File: src/rtl/bm_req_arbiter_pkg.sv
// Shared types and constants for the bus-master request arbiter.
// Holds the FSM state enum, the BM field widths and a constant clog2 helper.
package bm_req_arbiter_pkg;

  typedef enum logic {
    IDLE = 1'b0,
    REQ  = 1'b1
  } state_e;

  localparam int GADDR_W   = 64;
  localparam int LADDR_W   = 32;
  localparam int LEN_W     = 12;
  localparam int TTYPE_W   = 2;
  localparam int DEF_TAG_W = 16;

  function automatic int clog2(input int value);
    int result;
    result = 0;
    while ((1 << result) < value) begin
      result = result + 1;
    end
    return result;
  endfunction

endpackage

File: src/rtl/bm_rr_arbiter.sv
// Combinational round-robin picker: first eligible index strictly after the pointer, wrapping.
// The pointer register lives in the parent; this block only rotates priority.
module bm_rr_arbiter
  import bm_req_arbiter_pkg::*;
#(
  parameter int N  = 4,
  parameter int IW = 2
) (
  input  logic [N-1:0]  eligible_i,
  input  logic [IW-1:0] ptr_i,
  output logic [N-1:0]  grant_o,
  output logic [IW-1:0] idx_o,
  output logic          valid_o
);

  // Indices above the pointer win first; the second pass handles the wrap-around.
  always_comb begin
    grant_o = '0;
    idx_o   = '0;
    valid_o = 1'b0;
    for (int i = 0; i < N; i++) begin
      if (!valid_o && eligible_i[i] && (i > int'(ptr_i))) begin
        valid_o    = 1'b1;
        grant_o[i] = 1'b1;
        idx_o      = IW'(i);
      end
    end
    for (int i = 0; i < N; i++) begin
      if (!valid_o && eligible_i[i] && (i <= int'(ptr_i))) begin
        valid_o    = 1'b1;
        grant_o[i] = 1'b1;
        idx_o      = IW'(i);
      end
    end
  end

endmodule

File: src/rtl/bm_req_arbiter.sv
// Shares the bridge's single BM request port among N_REQ requesters with round-robin grants,
// tag-based completion routing and a per-requester cap on outstanding operations.
module bm_req_arbiter
  import bm_req_arbiter_pkg::*;
#(
  parameter int N_REQ   = 4,
  parameter int IDX_W   = clog2(N_REQ),
  parameter int TAG_W   = DEF_TAG_W,
  parameter int MAX_OUT = 8
) (
  input  logic                       CLK,
  input  logic                       RESET,
  input  logic [N_REQ*GADDR_W-1:0]   RQ_GLOBAL_ADDR,
  input  logic [N_REQ*LADDR_W-1:0]   RQ_LOCAL_ADDR,
  input  logic [N_REQ*LEN_W-1:0]     RQ_LENGTH,
  input  logic [N_REQ*TAG_W-1:0]     RQ_TAG,
  input  logic [N_REQ*TTYPE_W-1:0]   RQ_TRANS_TYPE,
  input  logic [N_REQ-1:0]           RQ_REQ,
  output logic [N_REQ-1:0]           RQ_ACK,
  output logic [N_REQ-1:0]           RQ_OP_DONE,
  output logic [TAG_W-1:0]           RQ_OP_TAG,
  output logic [GADDR_W-1:0]         BM_GLOBAL_ADDR,
  output logic [LADDR_W-1:0]         BM_LOCAL_ADDR,
  output logic [LEN_W-1:0]           BM_LENGTH,
  output logic [TAG_W-1:0]           BM_TAG,
  output logic [TTYPE_W-1:0]         BM_TRANS_TYPE,
  output logic                       BM_REQ,
  input  logic                       BM_ACK,
  input  logic [TAG_W-1:0]           BM_OP_TAG,
  input  logic                       BM_OP_DONE,
  output logic                       ERR_TAG
);

  localparam int CNT_W = clog2(MAX_OUT + 1);
  localparam int LOW_W = TAG_W - IDX_W;

  state_e               state_q;
  logic                 bmReq_q;
  logic [IDX_W-1:0]     gnt_q;
  logic [N_REQ-1:0]     gntOh_q;
  logic [IDX_W-1:0]     ptr_q;
  logic [CNT_W-1:0]     cnt_q [N_REQ];
  logic [GADDR_W-1:0]   bmGlobalAddr_q, bmGlobalAddr_d;
  logic [LADDR_W-1:0]   bmLocalAddr_q, bmLocalAddr_d;
  logic [LEN_W-1:0]     bmLength_q, bmLength_d;
  logic [TTYPE_W-1:0]   bmTransType_q, bmTransType_d;
  logic [LOW_W-1:0]     tagLow_d;
  logic [TAG_W-1:0]     bmTag_q;
  logic [N_REQ-1:0]     rqOpDone_q;
  logic [TAG_W-1:0]     rqOpTag_q;
  logic                 errTag_q;

  logic [N_REQ-1:0]     eligible;
  logic [N_REQ-1:0]     arbGrant;
  logic [IDX_W-1:0]     arbIdx;
  logic                 arbValid;
  logic                 ackFire;
  logic [IDX_W-1:0]     doneIdx;
  logic [N_REQ-1:0]     doneHit;
  logic [N_REQ-1:0]     incHit;
  logic                 unusedTagBits;

  assign ackFire = (state_q == REQ) && bmReq_q && BM_ACK;
  assign doneIdx = BM_OP_TAG[TAG_W-1 -: IDX_W];

  // A requester at its cap stays out of arbitration until a completion frees a slot.
  always_comb begin
    eligible = '0;
    incHit   = '0;
    doneHit  = '0;
    for (int i = 0; i < N_REQ; i++) begin
      eligible[i] = RQ_REQ[i] && (cnt_q[i] < CNT_W'(MAX_OUT));
      incHit[i]   = ackFire && gntOh_q[i];
      doneHit[i]  = BM_OP_DONE && (doneIdx == IDX_W'(i)) && (cnt_q[i] != '0);
    end
  end

  bm_rr_arbiter #(
    .N  (N_REQ),
    .IW (IDX_W)
  ) uArb (
    .eligible_i (eligible),
    .ptr_i      (ptr_q),
    .grant_o    (arbGrant),
    .idx_o      (arbIdx),
    .valid_o    (arbValid)
  );

  // One-hot AND-OR select of the winning requester's fields.
  always_comb begin
    bmGlobalAddr_d = '0;
    bmLocalAddr_d  = '0;
    bmLength_d     = '0;
    bmTransType_d  = '0;
    tagLow_d       = '0;
    unusedTagBits  = 1'b0;
    for (int i = 0; i < N_REQ; i++) begin
      unusedTagBits = unusedTagBits ^ (^RQ_TAG[i*TAG_W+LOW_W +: IDX_W]);
      if (arbGrant[i]) begin
        bmGlobalAddr_d = RQ_GLOBAL_ADDR[i*GADDR_W +: GADDR_W];
        bmLocalAddr_d  = RQ_LOCAL_ADDR[i*LADDR_W +: LADDR_W];
        bmLength_d     = RQ_LENGTH[i*LEN_W +: LEN_W];
        bmTransType_d  = RQ_TRANS_TYPE[i*TTYPE_W +: TTYPE_W];
        tagLow_d       = RQ_TAG[i*TAG_W +: LOW_W];
      end
    end
  end

  always_ff @(posedge CLK or posedge RESET) begin
    if (RESET) begin
      state_q        <= IDLE;
      bmReq_q        <= 1'b0;
      gnt_q          <= '0;
      gntOh_q        <= '0;
      ptr_q          <= IDX_W'(N_REQ - 1);
      bmGlobalAddr_q <= '0;
      bmLocalAddr_q  <= '0;
      bmLength_q     <= '0;
      bmTransType_q  <= '0;
      bmTag_q        <= '0;
    end else begin
      case (state_q)
        IDLE: begin
          if (arbValid) begin
            bmGlobalAddr_q <= bmGlobalAddr_d;
            bmLocalAddr_q  <= bmLocalAddr_d;
            bmLength_q     <= bmLength_d;
            bmTransType_q  <= bmTransType_d;
            bmTag_q        <= {arbIdx, tagLow_d};
            bmReq_q        <= 1'b1;
            gnt_q          <= arbIdx;
            gntOh_q        <= arbGrant;
            state_q        <= REQ;
          end
        end
        REQ: begin
          if (ackFire) begin
            bmReq_q <= 1'b0;
            ptr_q   <= gnt_q;
            state_q <= IDLE;
          end
        end
        default: state_q <= IDLE;
      endcase
    end
  end

  // Same-cycle accept and completion on one counter cancel out.
  always_ff @(posedge CLK or posedge RESET) begin
    if (RESET) begin
      for (int i = 0; i < N_REQ; i++) begin
        cnt_q[i] <= '0;
      end
      rqOpDone_q <= '0;
      rqOpTag_q  <= '0;
      errTag_q   <= 1'b0;
    end else begin
      for (int i = 0; i < N_REQ; i++) begin
        case ({incHit[i], doneHit[i]})
          2'b10: if (cnt_q[i] != CNT_W'(MAX_OUT)) cnt_q[i] <= cnt_q[i] + 1'b1;
          2'b01: cnt_q[i] <= cnt_q[i] - 1'b1;
          default: cnt_q[i] <= cnt_q[i];
        endcase
      end
      rqOpDone_q <= doneHit;
      if (|doneHit) begin
        rqOpTag_q <= {{IDX_W{1'b0}}, BM_OP_TAG[LOW_W-1:0]};
      end
      errTag_q <= BM_OP_DONE && !(|doneHit);
    end
  end

  assign RQ_ACK         = ackFire ? gntOh_q : '0;
  assign RQ_OP_DONE     = rqOpDone_q;
  assign RQ_OP_TAG      = rqOpTag_q;
  assign BM_GLOBAL_ADDR = bmGlobalAddr_q;
  assign BM_LOCAL_ADDR  = bmLocalAddr_q;
  assign BM_LENGTH      = bmLength_q;
  assign BM_TAG         = bmTag_q;
  assign BM_TRANS_TYPE  = bmTransType_q;
  assign BM_REQ         = bmReq_q;
  assign ERR_TAG        = errTag_q;

endmodule

File: config.mk
export PLATFORM = ihp-sg13g2
export DESIGN_NAME = bm_req_arbiter
export DESIGN_NICKNAME = d
export VERILOG_FILES = /design/src/rtl/bm_req_arbiter_pkg.sv /design/src/rtl/bm_rr_arbiter.sv /design/src/rtl/bm_req_arbiter.sv
export SDC_FILE = /design/constraint.sdc
export NUM_CORES = 1
export LEC_CHECK = 0
export BUFFER_PORTS_ARGS = -buffer_cell sg13g2_buf_1
export CAP_MARGIN = 20
export CORE_UTILIZATION = 40
export CTS_CLUSTER_DIAMETER = 40
export DETAILED_ROUTE_END_ITERATION = 12
export PLACE_DENSITY = 0.75
export SYNTH_ARGS = -nofsm -noshare
export SYNTH_HDL_FRONTEND = slang
export SYNTH_SLANG_ARGS = --single-unit
File: constraint.sdc
create_clock -name CLK -period 4.4 [get_ports CLK]
set_clock_uncertainty 0.1 [all_clocks]
set_input_delay 0 -clock CLK [delete_from_list [all_inputs] [get_ports CLK]]
set_output_delay 0 -clock CLK [all_outputs]
set_load 0.005 [all_outputs]
==> results of run 1 <==
==> cell usage after synthesis, types with 8 or more instances <==
master	count	area, um^2
o21ai_1	136	1230
buf_8	22	519
buf_1	54	392
a221oi_1	130	1890
dfrbpq_1	169	8280
a21o_1	8	102
mux2_1	16	290
and2_1	9	81.6
inv_1	18	98.0
buf_2	23	209
a22oi_1	138	1500
a21oi_1	19	172
nor2_1	137	994
nand2_1	16	116
buf_4	13	189
==> cells by family (layout without fill, tap and decap cells) <==
group,count (synthesis),count (layout)
AO/OA/AOI/OAI,434,434
XOR/XNOR,4,4
buffers and inverters,131,1295
flip-flops,169,169
multiplexers,16,16
other,1,2
AND/OR/NAND/NOR,211,211
==> stage by stage <==
stage	cell area [um^2]	util	power (mW)	instances
2_1_floorplan	16800	-	4.26	967
3_3_place_gp	21400	0.523	4.94	1679
3_5_place_dp	21400	0.523	5.00	1679
4_1_cts	28700	0.700	7.46	2085
5_1_grt	29400	0.718	8.24	2131
6_report	29400	0.718	7.94	2131
==> layout make-up <==
| cell class | instances | area share |
|---|---|---|
| inverter | 18 | 0.00333 |
| multi-input combinational | 665 | 0.240 |
| timing repair buffer | 1219 | 0.422 |
| sequential | 169 | 0.281 |
| tie | 2 | 0.000493 |
| clock inverter | 9 | 0.00166 |
| clock buffer | 49 | 0.0511 |
==> sequential cells by signal, indices dropped and copies added, names as in the netlist, 4 cells and up <==
signal	cells
BM_LENGTH	12
gntOh_q	4
BM_GLOBAL_ADDR	64
BM_LOCAL_ADDR	32
RQ_OP_TAG	14
BM_TAG	14
RQ_OP_DONE	4
cnt_q	16
==> layer usage <==
metal,track usage,share of wire,vias up
Metal1,-,-,6183
Metal2,0.425,0.43,6999
Metal3,0.249,0.40,1708
Metal4,0.0489,0.17,88
Metal5,0,0.0057,-
==> what timing repair did <==
item	in CTS	in global routing
setup endpoints to repair	0	0
setup buffers	0	0
endpoints found under the hold margin	157	28
hold buffers	348	46
==> worst max-delay path by stage <==
stage	slack [ns]	depth (start not counted)	to
5_1_grt	1.03	12	BM_GLOBAL_ADDR[30]
2_1_floorplan	1.22	1	BM_GLOBAL_ADDR[0]
6_report	1.11	12	BM_GLOBAL_ADDR[30]
4_1_cts	1.27	12	BM_GLOBAL_ADDR[26]
3_3_place_gp	2.05	10	BM_GLOBAL_ADDR[26]
3_5_place_dp	1.99	10	BM_GLOBAL_ADDR[32]
==> worst max-delay path, stage by stage (launching register included) <==
cell	delay, ns
dfrbpq_1	0.21
nor2b_2	0.12
nand2_1	0.11
a22oi_1	0.38
and2_1	0.36
buf_1	0.32
buf_1	0.22
buf_1	0.16
buf_1	0.20
a22oi_1	0.14
dlygate4sd3_1	0.43
o21ai_1	0.05
dlygate4sd3_1	0.39
==> cells in the final DEF, fill, tap and decap left out, types with 3 or more instances in the layout <==
| cell type | instances |
|---|---|
| a21o_1 | 8 |
| a21oi_1 | 19 |
| a21oi_2 | 3 |
| a221oi_1 | 130 |
| a22oi_1 | 138 |
| and2_1 | 9 |
| and3_1 | 6 |
| and4_1 | 4 |
| buf_1 | 825 |
| buf_16 | 16 |
| buf_8 | 33 |
| dfrbpq_1 | 169 |
| dlygate4sd3_1 | 394 |
| inv_1 | 27 |
| mux2_1 | 16 |
| nand2_1 | 16 |
| nand2b_1 | 3 |
| nand3_1 | 4 |
| nand3b_1 | 4 |
| nor2_1 | 137 |
| nor2_2 | 5 |
| nor2b_1 | 4 |
| nor3_1 | 5 |
| o21ai_1 | 136 |
| or3_1 | 3 |
| xnor2_1 | 4 |
==> power by group through the flow <==
stage	registers, mW	logic (mW)	clock network, mW
global route	3.37	3.16	1.71
finish	3.33	2.98	1.62
floorplan	3.23	1.03	0
detailed placement	3.27	1.73	0
global placement	3.26	1.69	0
CTS	3.27	2.60	1.60
==> load_flow_metrics.sql, run 1 <==
INSERT INTO impl_metrics (metric_group, metric, value, unit) VALUES
('run_status', 'outcome', 'finished, violations left', ''),
('run_status', 'violations', 'fanout limit', ''),
('yosys', 'yosysUniqueCellTypes', '35', ''),
('die', 'dieArea', '0.0576', 'mm^2'),
('pwr', 'cellInternalPower', '5.71', 'mW'),
('yosys', 'post_synth_xor_area_fraction', '0.00346', ''),
('worst_setup_path', 'slack_of_the_worst_reg_to_reg_path', '1.11', 'ns'),
('worst_setup_path', 'r2r-start', 'cnt_q[3]', ''),
('yosys', 'ys_dominant_reg_cell', 'dfrbpq_1', ''),
('worst_setup_path', 'worstPathRequired', '4.56', 'ns'),
('clock_network', 'insertion_delay', '0.37', 'ns'),
('yosys', 'syn-instance-count', '966', ''),
('grt', 'grt_pass1_wl', '113000', 'um'),
('route', 'metal2Wirelength', '36300', 'um'),
('grt', 'gr-usage-all-layers', '0.175', ''),
('route', 'post_drt_wl_per_cell', '39.5', 'um'),
('sta', 'max_freq', '304', 'MHz'),
('pwr', 'cellPowerDensity', '270', 'mW/mm^2'),
('job', 'drv.max_cap_violation_count', '0', ''),
('route', 'initialDrtViolationCount', '2108', ''),
('pwr', 'worst_ir_drop_vdd', '5.20', 'mV'),
('pwr', 'clock_share_of_power', '0.204', ''),
('clock_network', 'ctsRootBufferMaster', 'buf_8', ''),
('clock_network', 'cts_tree', 'built', ''),
('worst_setup_path', 'critical_path_arrival', '3.45', 'ns'),
('placed_design', 'place.detailed.hpwl', '51200', 'um'),
('worst_hold_path', 'worstHoldPathType', 'in2reg', ''),
('placed_design', 'gp_congestion', '0.668', ''),
('route', 'post_drt_via_cell_ratio', '7.03', ''),
('yosys', 'post_synth.cell_area_avg', '17.4', 'um^2'),
('layout', 'multi_input_comb_area', '0.00706', 'mm^2'),
('yosys', 'complex_gate_fraction_of_the_synthesized_area', '0.294', ''),
('worst_hold_path', 'worst_hold_path.endpoint', 'gntOh_q[0]', ''),
('die', 'nWellTaps', '0', ''),
('clock_network', 'cts-resized-gates', '0', ''),
('grt', 'number_of_antenna_violations_at_the_first_check_in_global_routing', '0', ''),
('layout', 'area.growth.synth_to_final', '75.2', '%'),
('layout', 'nFillCells', '1555', ''),
('die', 'width_of_the_die', '240', 'um'),
('die', 'initial_util', '0.410', ''),
('grt', 'grt-ovfl-total', '0', ''),
('sta', 'grt_setup_unrepaired', 'no', ''),
('grt', 'grt_max_degree', '17', ''),
('worst_setup_path', 'critical_path.endpoint_type', 'flop', ''),
('yosys', 'synth_comb_area_leader', 'compound AO/OA/AOI/OAI gates', ''),
('clock_network', 'numClockSinks', '169', ''),
('grt', 'via_count_of_the_first_global_routing_pass', '13812', ''),
('layout', 'layout-drive-gt1-share', '0.0300', ''),
('placed_design', 'numPortBuffers', '669', ''),
('sta', 'finalMaxSlewViolations', '0', ''),
('sta', 'final_critical_path_setup_slack', '1.11', 'ns'),
('clock_network', 'clk_pin_slew', '0.03', 'ns'),
('worst_setup_path', 'worstSetupStartpointType', 'flop', ''),
('yosys', 'ys_ff_latch', '169', ''),
('pwr', 'switching_share', '0.281', ''),
('yosys', 'synthSimpleGateAreaFrac', '0.105', ''),
('clock_network', 'cts-htree-levels', '5', ''),
('pwr', 'share_seq_of_total_power', '0.420', ''),
('sta', 'post-route-period-util', '0.748', ''),
('yosys', 'seq_area_frac_synth', '0.493', ''),
('layout', 'n_antenna_cell', '0', ''),
('pwr', 'total_leakage_power', '1050', 'nW'),
('route', 'wl_metal4', '14200', 'um'),
('worst_setup_path', 'r2r_cells', '12', ''),
('layout', 'layout.nets', '2652', ''),
('sta', 'pins_over_their_fanout_limit', '1', ''),
('worst_hold_path', 'min_from', 'RQ_REQ[0]', ''),
('die', 'die_h', '240', 'um'),
('yosys', 'count_of_yosys_warnings_during_synthesis', '1', ''),
('sta', 'worst_margin_slew', '0.535', 'ns'),
('route', 'residual_drc', '0', '');
No activity file was read; power rests on OpenSTA's default activity.
==> run 2, diff against run 1 <==
--- a/config.mk
+++ b/config.mk
@@ -10,7 +10,7 @@
 export CORE_UTILIZATION = 40
 export CTS_CLUSTER_DIAMETER = 40
 export DETAILED_ROUTE_END_ITERATION = 12
-export PLACE_DENSITY = 0.75
+export PLACE_DENSITY = 0.78
 export SYNTH_ARGS = -nofsm -noshare
 export SYNTH_HDL_FRONTEND = slang
 export SYNTH_SLANG_ARGS = --single-unit
==> constraint.sdc (replaced) <==
create_clock -name CLK -period 3 [get_ports CLK]
set_clock_uncertainty 0.1 [all_clocks]
set_input_delay 0 -clock CLK [delete_from_list [all_inputs] [get_ports CLK]]
set_output_delay 0 -clock CLK [all_outputs]
set_load 0.005 [all_outputs]
==> run 2 against run 1 <==
  * Critical endpoint is now BM_LENGTH[7]
  * Largest power group unchanged
  * The flow still finishes with violations (fanout limit)
  * Largest cell class unchanged
  * Utilization rose by 0.16 points
  * Non-clock buffer count fell by 2
  * Final cell count barely moved
  * Fmax rose by 15%
  * Via count rose by 2.7%
  * Sequential power rose by 48%
  * Wire length rose by 3.8%
==> load_flow_metrics.sql, run 2 (synthesis gave the netlist of run 1 again) <==
INSERT INTO impl_metrics (metric_group, metric, value, unit) VALUES
('worst_setup_path', 'critical_path.endpoint_type', 'flop', ''),
('sta', 'totalNegativeSetupSlack', '0', 'ns'),
('pwr', 'power.combinational.fraction', '0.380', ''),
('route', 'vias', '15377', ''),
('clock_network', 'numCtsBuffers', '49', ''),
('clock_network', 'ctsRootBufferMaster', 'buf_8', ''),
('placed_design', 'numPortBuffers', '669', ''),
('sta', 'finalHoldWorstSlack', '0.113', 'ns'),
('die', 'die_h', '240', 'um'),
('grt', 'grt_pass1_wl', '116000', 'um'),
('job', 'drv.max_cap_violation_count', '0', ''),
('route', 'residual_drc', '0', ''),
('clock_network', 'cts-htree-levels', '5', ''),
('sta', 'final_hold_viol_count', '0', ''),
('sta', 'post-route-period-util', '0.952', ''),
('layout', 'area.growth.synth_to_final', '75.6', '%'),
('sta', 'grt_setup_unrepaired', 'no', ''),
('worst_setup_path', 'worst-path-max-fanout', '8', ''),
('layout', 'final_non_filler_cell_total', '2129', ''),
('worst_setup_path', 'worstPathRequired', '3.15', 'ns'),
('route', 'wl_metal4', '14800', 'um'),
('run_status', 'violations', 'fanout limit', ''),
('grt', 'via_count_of_the_first_global_routing_pass', '13933', ''),
('run_status', 'outcome', 'finished, violations left', ''),
('die', 'initial_util', '0.410', ''),
('clock_network', 'insertion_delay', '0.37', 'ns'),
('clock_network', 'cts.path.max_buffers', '3', ''),
('route', 'post_drt_wl_per_cell', '41.1', 'um'),
('layout', 'commonest_cells_after_routing_fill_and_taps_aside', 'buf_1, dlygate4sd3_1, dfrbpq_1', ''),
('pwr', 'power.net_switching', '3.44', 'mW'),
('route', 'route.antenna.remaining_nets', '0', ''),
('die', 'dieArea', '0.0576', 'mm^2'),
('sta', 'timing.max_slew.rel_slack', '0.784', ''),
('die', 'core', '0.0410', 'mm^2'),
('worst_setup_path', 'critical_path_arrival', '3.01', 'ns'),
('pwr', 'worst_ir_drop_vdd', '18.5', 'mV'),
('die', 'number_of_top_level_pins', '680', ''),
('pwr', 'total_leakage_power', '1050', 'nW'),
('route', 'initialDrtViolationCount', '2237', ''),
('layout', 'layout.cells.most_common', 'buf_1', ''),
('sta', 'max_freq', '350', 'MHz'),
('die', 'nWellTaps', '0', ''),
('clock_network', 'numClockSinks', '169', ''),
('placed_design', 'pre_cts_slack', '0.872', 'ns'),
('worst_setup_path', 'timing_worst_setup_path_type', 'reg2reg', ''),
('placed_design', 'gp_congestion', '0.672', ''),
('clock_network', 'clk_pin_slew', '0.03', 'ns'),
('grt', 'number_of_antenna_violations_at_the_first_check_in_global_routing', '0', ''),
('route', 'metal2Wirelength', '37700', 'um'),
('worst_setup_path', 'worstSetupStartpointType', 'flop', ''),
('route', 'detail_route.first_pass.iterations', '5', ''),
('pwr', 'switching_share', '0.291', ''),
('placed_design', 'place.detailed.hpwl', '51600', 'um'),
('pwr', 'share_seq_of_total_power', '0.416', ''),
('clock_network', 'cts_tree', 'built', ''),
('pwr', 'clock_share_of_power', '0.204', ''),
('layout', 'largest_register_ff_count', '64', ''),
('pwr', 'cellInternalPower', '8.38', 'mW'),
('worst_hold_path', 'worstHoldPathType', 'in2reg', ''),
('layout', 'layout.nets', '2650', ''),
('layout', 'n_antenna_cell', '0', ''),
('layout', 'layout-drive-gt1-share', '0.0395', ''),
('grt', 'grt_max_degree', '17', ''),
('sta', 'final_critical_path_setup_slack', '0.143', 'ns'),
('grt', 'gr-usage-all-layers', '0.179', ''),
('sta', 'post-route-min-period', '2.86', 'ns'),
('placed_design', 'placed_cells_incl_taps', '1677', ''),
('sta', 'setup_violations', '0', ''),
('route', 'post_route_wl', '87500', 'um'),
('sta', 'pins_over_their_fanout_limit', '1', ''),
('route', 'post_drt_via_cell_ratio', '7.22', ''),
('route', 'dr_wl_metal3', '34700', 'um'),
('sta', 'finalMaxSlewViolations', '0', ''),
('die', 'fp-row-count', '53', ''),
('die', 'width_of_the_die', '240', 'um'),
('grt', 'grt-ovfl-total', '0', ''),
('layout', 'utilization', '0.720', ''),
('sta', 'worst_margin_slew', '0.542', 'ns'),
('pwr', 'cellPowerDensity', '401', 'mW/mm^2');
-- run 2: path summary, 6_finish.rpt --
check,from,slack [ns],endpoint,cells past startpoint
max,cnt_q[7],0.14,BM_LENGTH[7],11
min,BM_OP_TAG[1],0.11,RQ_OP_TAG[1],3
max reg2reg,cnt_q[7],0.14,BM_LENGTH[7],11
min reg2reg,gnt_q[0],0.20,ptr_q[0],1
max in group asynchronous,RESET,1.60,BM_TAG[7],7
min in group asynchronous,RESET,0.19,BM_GLOBAL_ADDR[6],3
-- run 2: power by group through the flow --
stage / logic (mW) / registers, mW / clock network (mW)
floorplan: 1.51 / 4.72 / 0
global placement: 2.48 / 4.77 / 0
detailed placement: 2.56 / 4.79 / 0
CTS: 3.84 / 4.79 / 2.34
global route: 4.72 / 4.97 / 2.50
finish: 4.49 / 4.92 / 2.41
-- run 2: stage by stage --
stage	cell area [um^2]	power [mW]
after floorplan	16800	6.23
after global placement	21500	7.25
after detailed placement	21500	7.35
after CTS	28700	11.0
after global routing	29500	12.2
final	29500	11.8
-- run 2: timing repair --
action                                  in CTS  in global routing
setup buffers                                0                  0
hold buffers                               348                 46
endpoints found under the setup margin       0                  4
gates resized for setup                      0                  1
endpoints found under the hold margin      166                 32
-- run 2: critical path: stages (launching register included) --
cell and delay [ns]:
dfrbpq_1 0.23, nor2b_1 0.08, or3_1 0.16, a22oi_1 0.36, and2_2 0.32, buf_8 0.15, buf_8 0.10, buf_1 0.17
a22oi_1 0.16, dlygate4sd3_1 0.45, o21ai_1 0.06, dlygate4sd3_1 0.40
-- run 2: final cells by class --
cell class | count | area [um^2]
timing repair buffer | 1217 | 12500
fill | 1550 | 11500
sequential | 169 | 8280
multi-input combinational | 665 | 7060
clock buffer | 49 | 1500
inverter | 18 | 99.8
clock inverter | 9 | 49.0
tie | 2 | 14.5
-- run 2: per-layer routing --
| metal | track usage | part of all wire | vias up |
|---|---|---|---|
| Metal1 | - | - | 6185 |
| Metal2 | 0.439 | 0.43 | 7228 |
| Metal3 | 0.256 | 0.40 | 1869 |
| Metal4 | 0.0454 | 0.17 | 95 |
| Metal5 | 0 | 0.0037 | - |
